### config.mk
export PLATFORM = asap7
export DESIGN_NAME = updown_sweep_ctrl
export DESIGN_NICKNAME = d
export VERILOG_FILES = /design/src/rtl/sweep_pkg.sv /design/src/rtl/updown_cnt.sv /design/src/rtl/updown_sweep_ctrl.sv
export SDC_FILE = /design/constraint.sdc
export NUM_CORES = 1
export LEC_CHECK = 0
export ABC_AREA = 1
export BUFFER_PORTS_ARGS = -buffer_cell BUFx2_ASAP7_75t_R
export CAP_MARGIN = 20
export CELL_PAD_IN_SITES_DETAIL_PLACEMENT = 1
export CELL_PAD_IN_SITES_GLOBAL_PLACEMENT = 2
export CORE_MARGIN = 1
export CORE_UTILIZATION = 35
export CORNER = TC
export DETAILED_ROUTE_END_ITERATION = 16
export MAX_ROUTING_LAYER = M5
export PLACE_DENSITY_LB_ADDON = 0.3
export SLEW_MARGIN = 20
export SYNTH_ARGS = -nofsm -noshare
export SYNTH_HDL_FRONTEND = slang
export SYNTH_SLANG_ARGS = --single-unit
### constraint.sdc
# times in ps, capacitances in fF
create_clock -name clk -period 511 [get_ports clk]
set_input_delay 25.55 -clock clk [delete_from_list [all_inputs] [get_ports clk]]
set_output_delay 25.55 -clock clk [all_outputs]
set_load 5 [all_outputs]
### src/rtl/sweep_pkg.sv
// Shared types and constants for the bounded up/down sweep controller.
package sweep_pkg;

  typedef enum logic [1:0] {
    IDLE = 2'd0,
    UP   = 2'd1,
    DOWN = 2'd2,
    DONE = 2'd3
  } state_e;

  localparam logic [1:0] MODE_WRAP    = 2'd0;
  localparam logic [1:0] MODE_BOUNCE  = 2'd1;
  localparam logic [1:0] MODE_ONESHOT = 2'd2;

  // Reserved encoding 3 behaves as one-shot.
  function automatic logic is_oneshot(input logic [1:0] mode);
    return (mode != MODE_WRAP) && (mode != MODE_BOUNCE);
  endfunction

endpackage

### src/rtl/updown_cnt.sv
// W-bit synchronous up/down counter with parallel load; load wins over enable.
module updown_cnt #(
  parameter int unsigned W = 4
) (
  input  logic         clk,
  input  logic         rst,
  input  logic         en,
  input  logic         up,
  input  logic         load,
  input  logic [W-1:0] d,
  output logic [W-1:0] q
);

  logic [W-1:0] q_q;
  logic [W-1:0] q_d;

  always_comb begin
    q_d = q_q;
    if (load) begin
      q_d = d;
    end else if (en) begin
      q_d = up ? W'(q_q + W'(1)) : W'(q_q - W'(1));
    end
  end

  always_ff @(posedge clk) begin
    if (rst) begin
      q_q <= '0;
    end else begin
      q_q <= q_d;
    end
  end

  assign q = q_q;

endmodule

### src/rtl/updown_sweep_ctrl.sv
// Sequences an up/down counter through bounded wrap, bounce or one-shot sweeps,
// counting completed sweeps against a latched target.
module updown_sweep_ctrl
  import sweep_pkg::*;
#(
  parameter int unsigned W  = 4,
  parameter int unsigned SW = 8
) (
  input  logic          clk,
  input  logic          rst,
  input  logic          start,
  input  logic          abort,
  input  logic          pause,
  input  logic [1:0]    mode,
  input  logic [W-1:0]  lo,
  input  logic [W-1:0]  hi,
  input  logic [SW-1:0] sweeps,
  output logic [W-1:0]  q,
  output logic          up,
  output logic          busy,
  output logic          done,
  output logic          err,
  output logic [SW-1:0] sweep_cnt
);

  state_e        state_q, state_d;
  logic [1:0]    mode_q, mode_d;
  logic [W-1:0]  lo_q, lo_d;
  logic [W-1:0]  hi_q, hi_d;
  logic [SW-1:0] tgt_q, tgt_d;
  logic [SW-1:0] sweep_cnt_q, sweep_cnt_d;
  logic          done_q, done_d;
  logic          err_q, err_d;

  logic [SW-1:0] sweep_nxt_c;
  logic          tgt_hit_c;
  logic          cnt_load_c;
  logic          cnt_en_c;
  logic          cnt_up_c;
  logic [W-1:0]  cnt_d_c;
  logic [W-1:0]  cnt_q_c;

  updown_cnt #(
    .W(W)
  ) u_cnt (
    .clk  (clk),
    .rst  (rst),
    .en   (cnt_en_c),
    .up   (cnt_up_c),
    .load (cnt_load_c),
    .d    (cnt_d_c),
    .q    (cnt_q_c)
  );

  // Completed-sweep count saturates so an unbounded run never wraps to zero.
  assign sweep_nxt_c = (sweep_cnt_q == '1) ? sweep_cnt_q : SW'(sweep_cnt_q + SW'(1));
  assign tgt_hit_c   = (tgt_q != '0) && (sweep_nxt_c == tgt_q);

  always_comb begin
    state_d     = state_q;
    mode_d      = mode_q;
    lo_d        = lo_q;
    hi_d        = hi_q;
    tgt_d       = tgt_q;
    sweep_cnt_d = sweep_cnt_q;
    done_d      = 1'b0;
    err_d       = 1'b0;
    cnt_load_c  = 1'b0;
    cnt_en_c    = 1'b0;
    cnt_up_c    = 1'b0;
    cnt_d_c     = cnt_q_c;

    case (state_q)
      IDLE: begin
        if (start && !abort) begin
          mode_d = mode;
          lo_d   = lo;
          hi_d   = hi;
          tgt_d  = sweeps;
          if (lo >= hi) begin
            err_d = 1'b1;
          end else begin
            cnt_load_c  = 1'b1;
            cnt_d_c     = lo;
            sweep_cnt_d = '0;
            state_d     = UP;
          end
        end
      end

      UP: begin
        if (abort) begin
          state_d = IDLE;
        end else if (!pause) begin
          if (cnt_q_c != hi_q) begin
            cnt_en_c = 1'b1;
            cnt_up_c = 1'b1;
          end else begin
            sweep_cnt_d = sweep_nxt_c;
            if (tgt_hit_c || is_oneshot(mode_q)) begin
              state_d = DONE;
              done_d  = 1'b1;
            end else if (mode_q == MODE_WRAP) begin
              cnt_load_c = 1'b1;
              cnt_d_c    = lo_q;
            end else begin
              cnt_load_c = 1'b1;
              cnt_d_c    = W'(hi_q - W'(1));
              state_d    = DOWN;
            end
          end
        end
      end

      DOWN: begin
        if (abort) begin
          state_d = IDLE;
        end else if (!pause) begin
          if (cnt_q_c != lo_q) begin
            cnt_en_c = 1'b1;
          end else begin
            sweep_cnt_d = sweep_nxt_c;
            if (tgt_hit_c) begin
              state_d = DONE;
              done_d  = 1'b1;
            end else begin
              cnt_load_c = 1'b1;
              cnt_d_c    = W'(lo_q + W'(1));
              state_d    = UP;
            end
          end
        end
      end

      DONE: begin
        state_d = IDLE;
      end
    endcase
  end

  always_ff @(posedge clk) begin
    if (rst) begin
      state_q     <= IDLE;
      mode_q      <= '0;
      lo_q        <= '0;
      hi_q        <= '0;
      tgt_q       <= '0;
      sweep_cnt_q <= '0;
      done_q      <= 1'b0;
      err_q       <= 1'b0;
    end else begin
      state_q     <= state_d;
      mode_q      <= mode_d;
      lo_q        <= lo_d;
      hi_q        <= hi_d;
      tgt_q       <= tgt_d;
      sweep_cnt_q <= sweep_cnt_d;
      done_q      <= done_d;
      err_q       <= err_d;
    end
  end

  assign q         = cnt_q_c;
  assign up        = (state_q == UP);
  assign busy      = (state_q == UP) || (state_q == DOWN);
  assign done      = done_q;
  assign err       = err_q;
  assign sweep_cnt = sweep_cnt_q;

endmodule

# Yosys cells after proc, flatten, opt, wreduce, memory -nomap -nowiden
# Cells that the tools add are included.
[classes] addsub=5 magnitude_cmp=1 n_eq_ne=32 n_mux=66 bitwise=2 reduce_logical=17
[ops] operator="2-to-1 mux 8 bit" n=9
[ops] operator="2-to-1 mux 4 bit" n=14
[ops] operator="!= test 3 bit, second input constant" n=14
[ops] operator="2-to-1 mux 1 bit" n=26
[ops] operator="one-hot mux 8 bit (3 select lines)" n=1
[ops] operator="2-to-1 mux 2 bit" n=11
[ops] operator="!= test 2 bit, second input constant" n=8
[ops] operator="one-hot mux 4 bit (3 select lines)" n=1
[ops] operator="AND reduction 12 bit" n=1
[ops] operator="AND reduction 9 bit" n=1
[ops] operator="adder 4 x 1 -> 4 bit, second input constant" n=2
[ops] operator="adder 8 x 1 -> 8 bit, second input constant" n=1
[ops] operator="== test 8 bit" n=1
[ops] operator="== test 8 bit, second input constant" n=1
[ops] operator="!= test 4 bit" n=2
[ops] operator="one-hot mux 2 bit (4 select lines)" n=1
[ops] operator="nonzero test 8 bit" n=1
[ops] operator="subtractor 4 x 1 -> 4 bit, second input constant" n=2
[ops] operator="AND reduction 7 bit" n=1
[ops] operator="== test 2 bit, second input constant" n=2
[ops] operator=">= comparator 4 bit" n=1
[ops] operator="zero test 2 bit" n=2
[ops] operator="!= test 4 x 2 -> 1 bit, second input constant" n=1
[ops] operator="!= test 4 bit, second input constant" n=1
[ops] operator="other kinds (12)" n=18
[word_totals] register_bits=34 in_bits=23 output_inout_bits=16 elab_cells=132

# Depth between registers and ports, before layout
# Gate-level depths: netlist (run 1).
[logic_depth] depth_word=12 ltp_mapped=14 ltp_nobuf=14

# Modules after synthesis
# From an unflattened synthesis (run 1), not the netlist that was laid out.
[unflattened] cells_unflattened=368 area_unflattened_um2=42.982
[by_module_without_submodules] mod="updown_sweep_ctrl" instances=1 cells_each=327 area_each_um2=37.762 seq_area_each_um2=8.748
[by_module_without_submodules] mod="updown_cnt" instances=1 cells_each=41 area_each_um2=5.220 seq_area_each_um2=1.166

# Worst setup path before layout (run 1)
# OpenSTA, ideal clock, no wires.
[synth_timing] kind="register to register" start="register state_q[1]" end="register u_cnt.q_q[3] (netlist: u_cnt.q[3])" setup_ps=20.9 arrival_ps=382.5 required_ps=490.1 slack_ps=107.6 stages_incl_launch_ff=15 n_path_buf=0 synth_period_minus_slack_ps=403.4 cell_sequence="DFFHQNx1 INVx1 NOR2x1 NAND2x1 NOR2x1 AND2x2 INVx1 FAx1 INVx1 FAx1 XOR2x2 XOR2x2 NAND2x1 NAND2x1 AOI21x1"
[synth_between] elab_chain_cells=5 elab_cells_between_ends=23 classes_between="eq/ne (13); mux (7); reduce/logical (3)"
[synth_lines] item="start: declaration" line="updown_sweep_ctrl.sv:26" source="state_e state_q, state_d;"
[synth_lines] item="start signal: assignment" line="updown_sweep_ctrl.sv:152" source="state_q <= state_d;"
[synth_lines] item="== test 2 x 1 -> 1 bit (*)"
[synth_lines] item="via up" line="updown_sweep_ctrl.sv:19" source="output logic up,"
[synth_lines] item="parallel branches: the longest is 4 deep, another holds AND reduction 12 bit"
[synth_lines] item="end signal: assignment" line="updown_cnt.sv:30" source="q_q <= q_d;"
[synth_lines] item="end: declaration" line="updown_cnt.sv:14" source="logic [W-1:0] q_q;"
# Mark *: on every way through the listed nets, which the timed path passes. The select of a mux whose other input is x is not followed.
# A chain may end at the register's enable or synchronous reset.

# Final worst setup path (run 1)
[layout_timing] start="register hi_q[0]" end="register u_cnt.q_q[3] (netlist: u_cnt.q[3])"
[layout_between] elab_chain_cells=8 elab_cells_between_ends=33 classes_between="add/sub (1); eq/ne (12); mux (18); reduce/logical (2)"
[layout_lines] item="start: declaration" line="updown_sweep_ctrl.sv:29" source="logic [W-1:0] hi_q, hi_d;"
[layout_lines] item="start signal: assignment" line="updown_sweep_ctrl.sv:155" source="hi_q <= hi_d;"
[layout_lines] item="subtractor 4 x 1 -> 4 bit or != test 4 bit (tied branches)" line="updown_sweep_ctrl.sv:108, updown_sweep_ctrl.sv:95"
[layout_lines] item="2-to-1 mux 4 bit or 2-to-1 mux 1 bit (tied branches)" line="updown_sweep_ctrl.sv:103, updown_sweep_ctrl.sv:95"
[layout_lines] item="2-to-1 mux 4 bit or 2-to-1 mux 1 bit (tied branches)" line="updown_sweep_ctrl.sv:100, updown_sweep_ctrl.sv:94"
[layout_lines] item="2-to-1 mux 4 bit or 2-to-1 mux 1 bit (tied branches)" line="updown_sweep_ctrl.sv:95, updown_sweep_ctrl.sv:92"
[layout_lines] item="2-to-1 mux 4 bit or 2-to-1 mux 1 bit (tied branches)" line="updown_sweep_ctrl.sv:94, updown_sweep_ctrl.sv:73"
[layout_lines] item="2-to-1 mux 4 bit (on tied branches)" line="updown_sweep_ctrl.sv:92, updown_cnt.sv:22"
[layout_lines] item="one-hot mux 4 bit (3 select lines) or 2-to-1 mux 4 bit (tied branches)" line="updown_sweep_ctrl.sv:73, updown_cnt.sv:21"
[layout_lines] item="2-to-1 mux 4 bit" line="updown_cnt.sv:19" source="if (load) begin"
# Several ways; a longest one is shown, not always the timed one. The select of a mux whose other input is x is not followed.

==> results of run 1 <==
how the worst max path moves through the flow:
stage | startpoint | end | cells after the start
2_1_floorplan | state_q[1] | u_cnt.q[3] | 14
3_3_place_gp | state_q[0] | u_cnt.q[3] | 13
3_5_place_dp | hi_q[0] | u_cnt.q[3] | 13
4_1_cts | hi_q[0] | u_cnt.q[3] | 13
5_1_grt | state_q[1] | u_cnt.q[3] | 14
6_report | hi_q[0] | u_cnt.q[3] | 13
worst max-delay path, delay by kind of cell, from the launching register on:
family          cells  cell delay (ps)
buf+inv             2               41
fa+ha+maj           2               45
compound gates      1               12
flops               1               80
xor+xnor            3              104
simple gates        5              109
cells in the mapped netlist (all sizes together) (2+ instances only):
master	count
XNOR2	10
AO22	2
AND5	2
XOR2	9
OR3	6
NOR3	2
AND4	6
NAND2	32
AND3	6
NAND3	3
DFFHQN	34
NOR2	24
FA	2
OA21	25
AND2	11
OA211	13
OR4	2
INV	48
AOI21	24
BUF	9
OAI21	9
AO21	22
flip-flops by register name, summed over array words and instances (netlist names):
register   flops
sweep_cnt      8
u_cnt.q        4
err            1
lo_q           4
tgt_q          8
hi_q           4
done           1
mode_q         2
state_q        2
metal layers:
layer	wire, um	vias up	part of all wire, %
M5	23	0	2.9
M1	-	1108	-
M2	317	1439	40
M3	420	73	53
M6	0	0	0
M4	30	28	3.8
M7	0	-	0
power groups by stage:
stage | combinational, mW | sequential [mW] | clock (mW)
2_1_floorplan | 0.0727 | 0.0955 | 0
3_3_place_gp | 0.0834 | 0.0975 | 0
3_5_place_dp | 0.0838 | 0.0975 | 0
4_1_cts | 0.0857 | 0.0940 | 0.0715
5_1_grt | 0.0894 | 0.0944 | 0.0737
6_report | 0.0849 | 0.0938 | 0.0705
metrics by stage:
stage	area (sq um)	total power [mW]	worst slack, ps	hold WS [ps]
floorplan	36.3	0.168	108	36.4
global placement	40.6	0.181	109	53.3
detailed placement	40.6	0.181	105	53.7
CTS	42.8	0.251	100	2.45
global route	42.8	0.258	84.2	0.0243
finish	42.8	0.249	103	2.92
cell families after synthesis:
family | count (synthesis)
adders and majority gates | 2
and+or+nand+nor | 95
DFF | 34
AOI/OAI and AO/OA | 98
buffers and inverters | 57
xor gates and xnor gates | 19
cell type report:
cell class | instances | share of cell area [%]
Clock buffer | 8 | 2.63
Inverter | 48 | 5.05
Multi-Input combinational cell | 214 | 55.0
Sequential cell | 34 | 23.2
Tap cell | 74 | 5.05
Timing Repair Buffer | 53 | 9.07
==> metrics.csv, run 1 <==
stage,metric,value,unit
run_status,status,"finished, final reports clean",
global_route,grt_max_degree,27,
detailed_routing,drtIter0Drc,30,
global_route,use_m4,1.58,%
global_route,gr-max-usage-layer,M3,
final_layout,final_nets,381,
clocking,clk_pin_slew_worst_paths,34,ps
timing,slew_headroom,38.5,%
timing,tns,0,ps
die,fp.dieH,12.2,um
power_and_ir_drop,pwr-share-seq,37.6,%
die,core.rowCount,37,
synth,synth.distinct_cells,36,
place,place_hpwl,634,um
critical_path,cp_data_arrival_time,446,ps
final_layout,final_common_cell,BUFx2,
global_route,grt-ovfl-total,0,
final_layout,utilization,42.2,%
clocking,cts_max_level,2,
timing,finalMaxSlewViolations,0,
timing,period_needed,408,ps
clocking,cts_setup_buffers,0,
synth,yosys_warnings,1,
timing,finClkSkew,5.49,ps
critical_path,rrSetupSlack,103,ps
synth,synth_adder_area_share,1.12,%
synth,synth_simple_gate_area_share,26.2,%
power_and_ir_drop,power.density,5830,nW/um^2
die,coreArea,101,sq um
synth,ys.flop_type,DFFHQNx1,
critical_path,reg2reg_from,hi_q[0],
final_layout,drive_gt1_share,39.5,%
final_layout,regArea,9.91,sq um
power_and_ir_drop,power.share.clock,28.3,%
synth,syn_avg_cell_area,0.119,sq um
critical_path,required,549,ps
synth,ys_seq_area_share,27.3,%
die,start_util,35.8,%
detailed_routing,vias_per_cell,6.14,
clocking,clkSinkCount,34,
global_route,grt_pass1_vias,2730,
clocking,cts_resized,0,
power_and_ir_drop,internal_power,167,uW
final_layout,nFillCells,699,
timing,fmax,2450,MHz
timing,worst_pin_slew,197,ps
clocking,numCtsBuffers,5,
final_layout,multiInputGateArea,23.5,sq um
final_layout,n_antenna_cell,0,
clocking,cts_hold_buf,14,
power_and_ir_drop,switching_power,82.2,uW
synth,synth_area_leader_cell,DFFHQNx1,
synth,synth-xor-area-share,8.43,%
synth,syn-num-nets,330,
critical_path,cp_cell_sequence,"XNOR2x2, AND4x1, NOR2x1, AND2x2, INVx1, FAx1, INVx1, FAx1, XOR2x2, XOR2x2, NAND2x1, NAND2x1, AOI21x1",
detailed_routing,route.vias.total,2648,
timing,period_share,79.8,%
min_path,hold_path_depth,2,
detailed_routing,wl_per_cell,1.84,um
critical_path,worstSetupStartpointType,register,
power_and_ir_drop,p_leak,37.7,nW
final_layout,area_growth,17.8,%
timing,setup_viol,0,
final_layout,fin_cells,431,
run,maxCapViolCount,0,
global_route,use_m2,14.1,%
synth,syn_area,36.3,sq um
global_route,use_m3,15.0,%
critical_path,cp_max_fo,6,
clocking,cts-root-buf,BUFx2,
final_layout,final_cell_mix,"BUFx2, INVx1, DFFHQNx1",
critical_path,end_kind,register,
min_path,whs_endpoint,hi_q[3],
detailed_routing,routed_wl,792,um
global_route,grt_usage,8.78,%
synth,synth-compound-area-share,29.0,%
die,ios,39,
synth,syn_inst,305,
synth,yosys-top-cells-area,"DFFHQNx1, AOI21x1, OA21x2",
power_and_ir_drop,power_frac_comb,34.1,%
min_path,hold_path.class,primary input to register,
die,chipWidth,12.2,um
global_route,grt_pass1_wl,1280,um
critical_path,path_class,register to register,
power_and_ir_drop,ir_drop,1490,uV
die,die_area,148,sq um
timing,hold_viol,0,
timing,rsz0062_at_grt,false,
place,dp.cells,409,
clocking,clockBufferDepth,2,
place,io_buffers,38,
synth,synth_seq_cells,34,
critical_path,worst_path_largest_cell_delay,80,ps
synth,synth_top_area_share,27.3,%
critical_path,reg2regPathDepth,13,
place,place.gp.congestion,0.561,
min_path,min_from,hi[3],
detailed_routing,first_pass_iters,4,
power_and_ir_drop,switching_share,33.0,%
detailed_routing,ant_nets,0,
critical_path,reg2reg_to,u_cnt.q[3],
synth,synthArstFlopShare,0,%
detailed_routing,drc_errors,0,
clocking,cts_tree,done,
synth,synth_comb_area_leader,compound AO/OA/AOI/OAI gates,
clocking,clk_latency,54,ps
critical_path,crit_slowest_cell,DFFHQNx1,
Note: power is estimated with default switching activity, not from simulation.
==> run 2, diff against run 1 <==
--- a/config.mk
+++ b/config.mk
@@ -5,13 +5,13 @@
 export SDC_FILE = /design/constraint.sdc
 export NUM_CORES = 1
 export LEC_CHECK = 0
-export ABC_AREA = 1
+export ABC_AREA = 0
 export BUFFER_PORTS_ARGS = -buffer_cell BUFx2_ASAP7_75t_R
 export CAP_MARGIN = 20
 export CELL_PAD_IN_SITES_DETAIL_PLACEMENT = 1
 export CELL_PAD_IN_SITES_GLOBAL_PLACEMENT = 2
 export CORE_MARGIN = 1
-export CORE_UTILIZATION = 35
+export CORE_UTILIZATION = 34
 export CORNER = TC
 export DETAILED_ROUTE_END_ITERATION = 16
 export MAX_ROUTING_LAYER = M5
==> constraint.sdc (replaced) <==
# times in ps, capacitances in fF
create_clock -name clk -period 360 [get_ports clk]
set_input_delay 18 -clock clk [delete_from_list [all_inputs] [get_ports clk]]
set_output_delay 18 -clock clk [all_outputs]
set_load 5 [all_outputs]
==> run 2 against run 1 <==
Effect of this change:
- the flow now finishes with violations (setup timing)
- combinational power increased to 2.9 times the previous value
- setup slack worse by 120 ps
- register-to-register slack worse by 120 ps
- fmax increased by 7.1%
- design area rose by 17%
- largest cell class unchanged
- largest power group is now combinational logic
==> metrics.csv, run 2 <==
stage,metric,value,unit,change
synth,synth.distinct_cells,34,,was 36
critical_path,path_delay_family,simple AND/OR/NAND/NOR gates,,unchanged
synth,syn_avg_cell_area,0.123,sq um,was 0.119 sq um
synth,synth_top_area_share,25.1,%,was 27.3%
critical_path,crit_slowest_cell,DFFHQNx1,,unchanged
die,start_util,34.9,%,was 35.8%
timing,finClkSkew,4.21,ps,was 5.49 ps
timing,rsz0062_at_grt,true,,was false
timing,setup_viol,3,,was 0
timing,slew_headroom,71.3,%,was 38.5%
clocking,clockBufferDepth,2,,unchanged
synth,yosys-top-cells-area,"DFFHQNx1, OA211x2, XNOR2x2",,"was DFFHQNx1, AOI21x1, OA21x2"
global_route,grt_pass1_wl,1550,um,was 1280 um
min_path,min_from,rst,,was hi[3]
global_route,grt_usage,9.64,%,was 8.78%
detailed_routing,m2Wirelength,461,um,was 317 um
final_layout,drive_gt1_share,53.5,%,was 39.5%
timing,period_share,106,%,was 79.8%
place,place.gp.congestion,0.587,,was 0.561
timing,finalMaxSlewViolations,0,,unchanged
synth,synthMostInstantiatedCell,OA211x2,,was INVx1
clocking,clk_latency,56,ps,was 54 ps
synth,synth_common_cells,"OA211x2, DFFHQNx1, INVx1",,"was INVx1, DFFHQNx1, NAND2x1"
synth,syn_inst,322,,was 305
synth,synthArstFlopShare,0,%,unchanged
run_status,violations,setup timing,,
power_and_ir_drop,power.density,9170,nW/um^2,was 5830 nW/um^2
final_layout,area_growth,26.2,%,was 17.8%
power_and_ir_drop,p_leak,48.9,nW,was 37.7 nW
synth,ys.flop_type,DFFHQNx1,,unchanged
detailed_routing,routed_wl,971,um,was 792 um
critical_path,end_kind,register,,unchanged
detailed_routing,wl_m4,51,um,was 30 um
timing,fmax,2630,MHz,was 2450 MHz
final_layout,final_cell_mix,"BUFx2, BUFx3, OA211x2",,"was BUFx2, INVx1, DFFHQNx1"
power_and_ir_drop,ir_drop,3880,uV,was 1490 uV
die,fp.dieH,12.8,um,was 12.2 um
global_route,grt-ovfl-total,0,,unchanged
die,core.rowCount,39,,was 37
run_status,status,finished with violations,,"was finished, final reports clean"
critical_path,required,409,ps,was 549 ps
clocking,cts-root-buf,BUFx4,,was BUFx2
min_path,hold_path.class,primary input to register,,unchanged
clocking,numCtsBuffers,5,,unchanged
synth,synth_seq_cells,34,,unchanged
detailed_routing,first_pass_iters,3,,was 4
critical_path,worst_path_largest_cell_delay,59,ps,was 80 ps
run,maxCapViolCount,0,,unchanged
global_route,grt_max_degree,24,,was 27
timing,fin_ws,-20.5,ps,was 103 ps
critical_path,crit_buf_inv,2,,unchanged
die,coreArea,113,sq um,was 101 sq um
die,die_area,163,sq um,was 148 sq um
critical_path,path_class,register to register,,unchanged
timing,hold_viol,0,,unchanged
final_layout,final_common_cell,BUFx2,,unchanged
place,place_hpwl,753,um,was 634 um
detailed_routing,route.vias.total,3168,,was 2648
detailed_routing,drc_errors,0,,unchanged
die,ios,39,,unchanged
clocking,clkSinkCount,34,,unchanged
critical_path,worstSetupStartpointType,register,,unchanged
final_layout,n_antenna_cell,0,,unchanged
timing,tns,-33.8,ps,was 0 ps
clocking,clk_pin_slew_worst_paths,21,ps,was 34 ps
critical_path,cp_data_arrival_time,430,ps,was 446 ps
clocking,cts_max_level,2,,unchanged
detailed_routing,drtIter0Drc,51,,was 30
detailed_routing,wl_m3,435,um,was 420 um
synth,syn-num-nets,347,,was 330
power_and_ir_drop,finalPower,457,uW,was 249 uW
timing,worst_pin_slew,91.7,ps,was 197 ps
detailed_routing,vias_per_cell,6.37,,was 6.14
place,dp_slack,-20.8,ps,was 105 ps
critical_path,cp_cell_sequence,"XOR2x2, OR4x1, NAND2x1, FAx1, INVx1, FAx1, INVx1, AND3x1, OA21x2, XNOR2x2, AO221x1, OA211x2",,"was XNOR2x2, AND4x1, NOR2x1, AND2x2, INVx1, FAx1, INVx1, FAx1, XOR2x2, XOR2x2, NAND2x1, NAND2x1, AOI21x1"
global_route,grt_pass1_vias,3127,,was 2730
die,chipWidth,12.8,um,was 12.2 um
detailed_routing,wl_per_cell,1.95,um,was 1.84 um
critical_path,cp_max_fo,2,,was 6
synth,ys_seq_area_share,25.1,%,was 27.3%
place,io_buffers,38,,unchanged
final_layout,utilization,44.0,%,was 42.2%
clocking,cts_tree,done,,unchanged
synth,synth_area_leader_cell,DFFHQNx1,,unchanged
synth,syn_area,39.5,sq um,was 36.3 sq um
synth,yosys_warnings,1,,unchanged
timing,hold_slack,4.62,ps,was 2.92 ps
timing,period_needed,381,ps,was 408 ps
critical_path,reg2reg_from,hi_q[2],,was hi_q[0]
detailed_routing,ant_nets,0,,unchanged
critical_path,startpoint,hi_q[2],,was hi_q[0]
final_layout,final_nets,445,,was 381
run 2: layout make-up:
type,instances,area [sq um]
Tap cell,78,2.27
Multi-Input combinational cell,234,26.5
Clock buffer,6,0.627
Timing Repair Buffer,111,9.03
Sequential cell,34,9.91
Inverter,34,1.50
Fill cell,777,63.3
run 2: worst paths after layout:
path	endpoint	slack, ps	cells after the start
worst max-delay path	u_cnt.q[3]	-21	12
worst min-delay path	err	5	4
worst max register to register	u_cnt.q[3]	-21	12
worst min register to register	mode_q[0]	84	2
run 2: cell families (layout without fill, tap and decap cells):
family                     count (synthesis)  count (layout)  share of synthesized area, %
AOI/OAI and AO/OA                        104             104                          30.9
and+or+nand+nor                           97              98                          22.6
buffers and inverters                     55             151                          8.12
DFF                                       34              34                          25.1
xor gates and xnor gates                  30              30                          12.2
adders and majority gates                  2               2                          1.03
run 2: power by group:
| part | switching (mW) | internal [mW] |
|---|---|---|
| clock network | 0.0365 | 0.0303 |
| logic | 0.118 | 0.130 |
| registers | 0.0104 | 0.131 |
| total | 0.165 | 0.292 |
run 2: per-stage QoR:
stage | instances | area (sq um)
finish | 497 | 49.8
CTS | 492 | 49.4
global placement | 460 | 46.7
detailed placement | 460 | 46.7
global route | 497 | 49.8
floorplan | 322 | 39.5
run 2: tightest hold or removal path, cell delays in order:
cell and delay (ps):
BUFx2 13, BUFx2 20, OR3x1 15, INVx1 6
run 2: what timing repair did:
item | 4_1_cts | 5_1_grt
setup buffers | 9 | 4
endpoints found under the hold margin | 18 | 0
gates cloned | 1 | 1
hold buffers | 16 | 0
resized for setup | 1 | 0
endpoints found under the setup margin | 6 | 7
pin swaps | 11 | 9
run 2: layer usage:
| metal | vias up | GRT usage (%) | share of wire, % |
|---|---|---|---|
| M7 | - | - | 0 |
| M5 | 0 | 1.81 | 2.4 |
| M1 | 1324 | - | - |
| M2 | 1706 | 18.9 | 47 |
| M4 | 24 | 1.75 | 5.3 |
| M3 | 114 | 13.7 | 45 |
| M6 | 0 | - | 0 |
==> run 3, diff against run 2 <==
==> constraint.sdc (replaced) <==
# times in ps, capacitances in fF
create_clock -name clk -period 360 [get_ports clk]
set_input_delay 18 -clock clk [delete_from_list [all_inputs] [get_ports clk]]
set_output_delay 18 -clock clk [all_outputs]
set_load 2 [all_outputs]
==> run 3 against run 2 <==
Effect of this change:
- the flow still finishes with violations (setup timing)
- clock-buffer cell count rose by 2
- fmax fell by 0.50%
- worst hold slack got worse by 2.0 ps
- cell count fell by 0.40%
- sequential power barely moved
- combinational power fell by 4%
- global-route usage fell by 0.28 points
- sequential share of layout area fell by 0.19 points
- utilization rose by 0.43 points
- critical path depth did not move
==> metrics.csv, run 3 (same netlist as run 2, synthesis figures left out) <==
stage,metric,value,unit,change
clocking,numCtsBuffers,5,,unchanged
critical_path,path_class,register to register,,unchanged
die,ios,39,,unchanged
die,coreArea,113,sq um,unchanged
final_layout,area_growth,27.4,%,was 26.2%
detailed_routing,routed_wl,970,um,was 971 um
detailed_routing,drtIter0Drc,105,,was 51
clocking,cts_tree,done,,unchanged
final_layout,drive_gt1_share,53.5,%,about the same
timing,finClkSkew,3.96,ps,was 4.21 ps
detailed_routing,ant_nets,0,,unchanged
min_path,min_from,rst,,unchanged
critical_path,crit_buf_inv,2,,unchanged
final_layout,final_common_cell,BUFx2,,unchanged
timing,worst_pin_slew,91.7,ps,about the same
timing,fmax,2610,MHz,was 2630 MHz
final_layout,multiInputGateArea,26.7,sq um,was 26.5 sq um
timing,hold_viol,0,,unchanged
run,maxCapViolCount,0,,unchanged
clocking,clockBufferDepth,2,,unchanged
detailed_routing,drc_errors,0,,unchanged
detailed_routing,wl_m4,63,um,was 51 um
place,place.gp.congestion,0.595,,was 0.587
clocking,clkSinkCount,34,,unchanged
critical_path,cp_cell_sequence,"XOR2x2, OR4x1, NAND2x1, FAx1, INVx1, FAx1, INVx1, AND3x1, OA21x2, XNOR2x2, AO221x1, OA211x2",,unchanged
place,dp_slack,-21.5,ps,was -20.8 ps
critical_path,cp_max_fo,2,,unchanged
place,io_buffers,38,,unchanged
die,start_util,34.9,%,unchanged
timing,period_share,106,%,about the same
timing,period_needed,382,ps,was 381 ps
power_and_ir_drop,power.density,9750,nW/um^2,was 9170 nW/um^2
critical_path,worstSetupStartpointType,register,,unchanged
final_layout,final_nets,441,,was 445
critical_path,reg2reg_from,hi_q[2],,unchanged
clocking,clk_pin_slew_worst_paths,22,ps,was 21 ps
timing,rsz0062_at_grt,true,,unchanged
critical_path,worst_path_largest_cell_delay,59,ps,about the same
detailed_routing,vias_per_cell,6.57,,was 6.37
critical_path,crit_slowest_cell,DFFHQNx1,,unchanged
critical_path,path_delay_family,simple AND/OR/NAND/NOR gates,,unchanged
final_layout,regArea,9.91,sq um,unchanged
run_status,status,finished with violations,,unchanged
global_route,grt_pass1_vias,3007,,was 3127
critical_path,end_kind,register,,unchanged
timing,hold_slack,2.59,ps,was 4.62 ps
final_layout,nFillCells,751,,was 777
power_and_ir_drop,p_leak,49.4,nW,was 48.9 nW
timing,slew_headroom,71.3,%,about the same
place,place_hpwl,761,um,was 753 um
die,die_area,163,sq um,unchanged
min_path,hold_path.class,primary input to register,,unchanged
detailed_routing,route.vias.total,3250,,was 3168
die,core.rowCount,39,,unchanged
global_route,grt_pass1_wl,1500,um,was 1550 um
timing,finalMaxSlewViolations,0,,unchanged
detailed_routing,m2Wirelength,450,um,was 461 um
run_status,violations,setup timing,,unchanged
final_layout,final_cell_mix,"BUFx2, BUFx3, OA211x2",,unchanged
global_route,grt_max_degree,24,,unchanged
timing,fin_ws,-22.4,ps,was -20.5 ps
die,chipWidth,12.8,um,unchanged
global_route,grt_usage,9.36,%,was 9.64%
global_route,grt-ovfl-total,0,,unchanged
critical_path,required,411,ps,was 409 ps
timing,tns,-26.3,ps,was -33.8 ps
critical_path,cp_data_arrival_time,433,ps,was 430 ps
clocking,cts_max_level,2,,unchanged
power_and_ir_drop,finalPower,490,uW,was 457 uW
detailed_routing,wl_m3,435,um,unchanged
clocking,cts-root-buf,BUFx4,,unchanged
clocking,clk_latency,56,ps,about the same
detailed_routing,first_pass_iters,5,,was 3
die,fp.dieH,12.8,um,unchanged
timing,setup_viol,2,,was 3
final_layout,n_antenna_cell,0,,unchanged
detailed_routing,wl_per_cell,1.96,um,was 1.95 um
power_and_ir_drop,ir_drop,3230,uV,was 3880 uV
critical_path,startpoint,hi_q[2],,unchanged
## run 3: timing repair
item | in CTS | in global routing
setup endpoints to repair | 7 | 5
gates resized for setup | 1 | 1
hold buffers | 16 | 0
setup buffers | 4 | 4
gates cloned | 0 | 1
endpoints found under the hold margin | 18 | 0
pin swaps | 7 | 16
## run 3: cell type report
type                    instances  area share, %
repair buffers                107           17.3
clock buffers                   8           2.52
flip-flops and latches         34           19.7
inverters                      34           2.98
well taps                      78           4.52
multi-input cells             234           53.0
## run 3: per-stage QoR
step	utilization (%)	area (sq um)	std cells
2_1_floorplan	-	39.5	322
3_3_place_gp	41.4	46.9	462
3_5_place_dp	41.4	46.9	462
4_1_cts	43.9	49.7	490
5_1_grt	44.5	50.3	495
6_report	44.5	50.3	495
## run 3: final timing paths
kind                                   end  slack, ps  cells after the start
worst max register to register  u_cnt.q[3]        -22                     12
worst min-delay path                   err          3                      4
worst min register to register   mode_q[0]         85                      2
worst max-delay path            u_cnt.q[3]        -22                     12
## run 3: where the power goes
| group | switching [mW] | leakage [nW] | internal, mW |
|---|---|---|---|
| Clock | 0.0402 | 1.76 | 0.0693 |
| Combinational | 0.110 | 40.0 | 0.129 |
| Sequential | 0.0104 | 7.58 | 0.131 |
| Total | 0.161 | 49.4 | 0.330 |
## run 3: worst reg2reg max path, delay by kind of cell (launching register included)
| family | cells | stage delay (ps) |
|---|---|---|
| xor gates and xnor gates | 2 | 64 |
| DFF | 1 | 59 |
| AOI/OAI and AO/OA | 3 | 86 |
| buffers and inverters | 2 | 37 |
| and+or+nand+nor | 3 | 91 |
| adders and majority gates | 2 | 41 |
## run 3: per-layer routing
metal / part of all wire, % / track usage, %
M2: 46 / 18.8
M3: 45 / 13.1
M4: 6.5 / 1.60
M5: 2.1 / 1.63
M6: 0 / -
M7: 0 / -
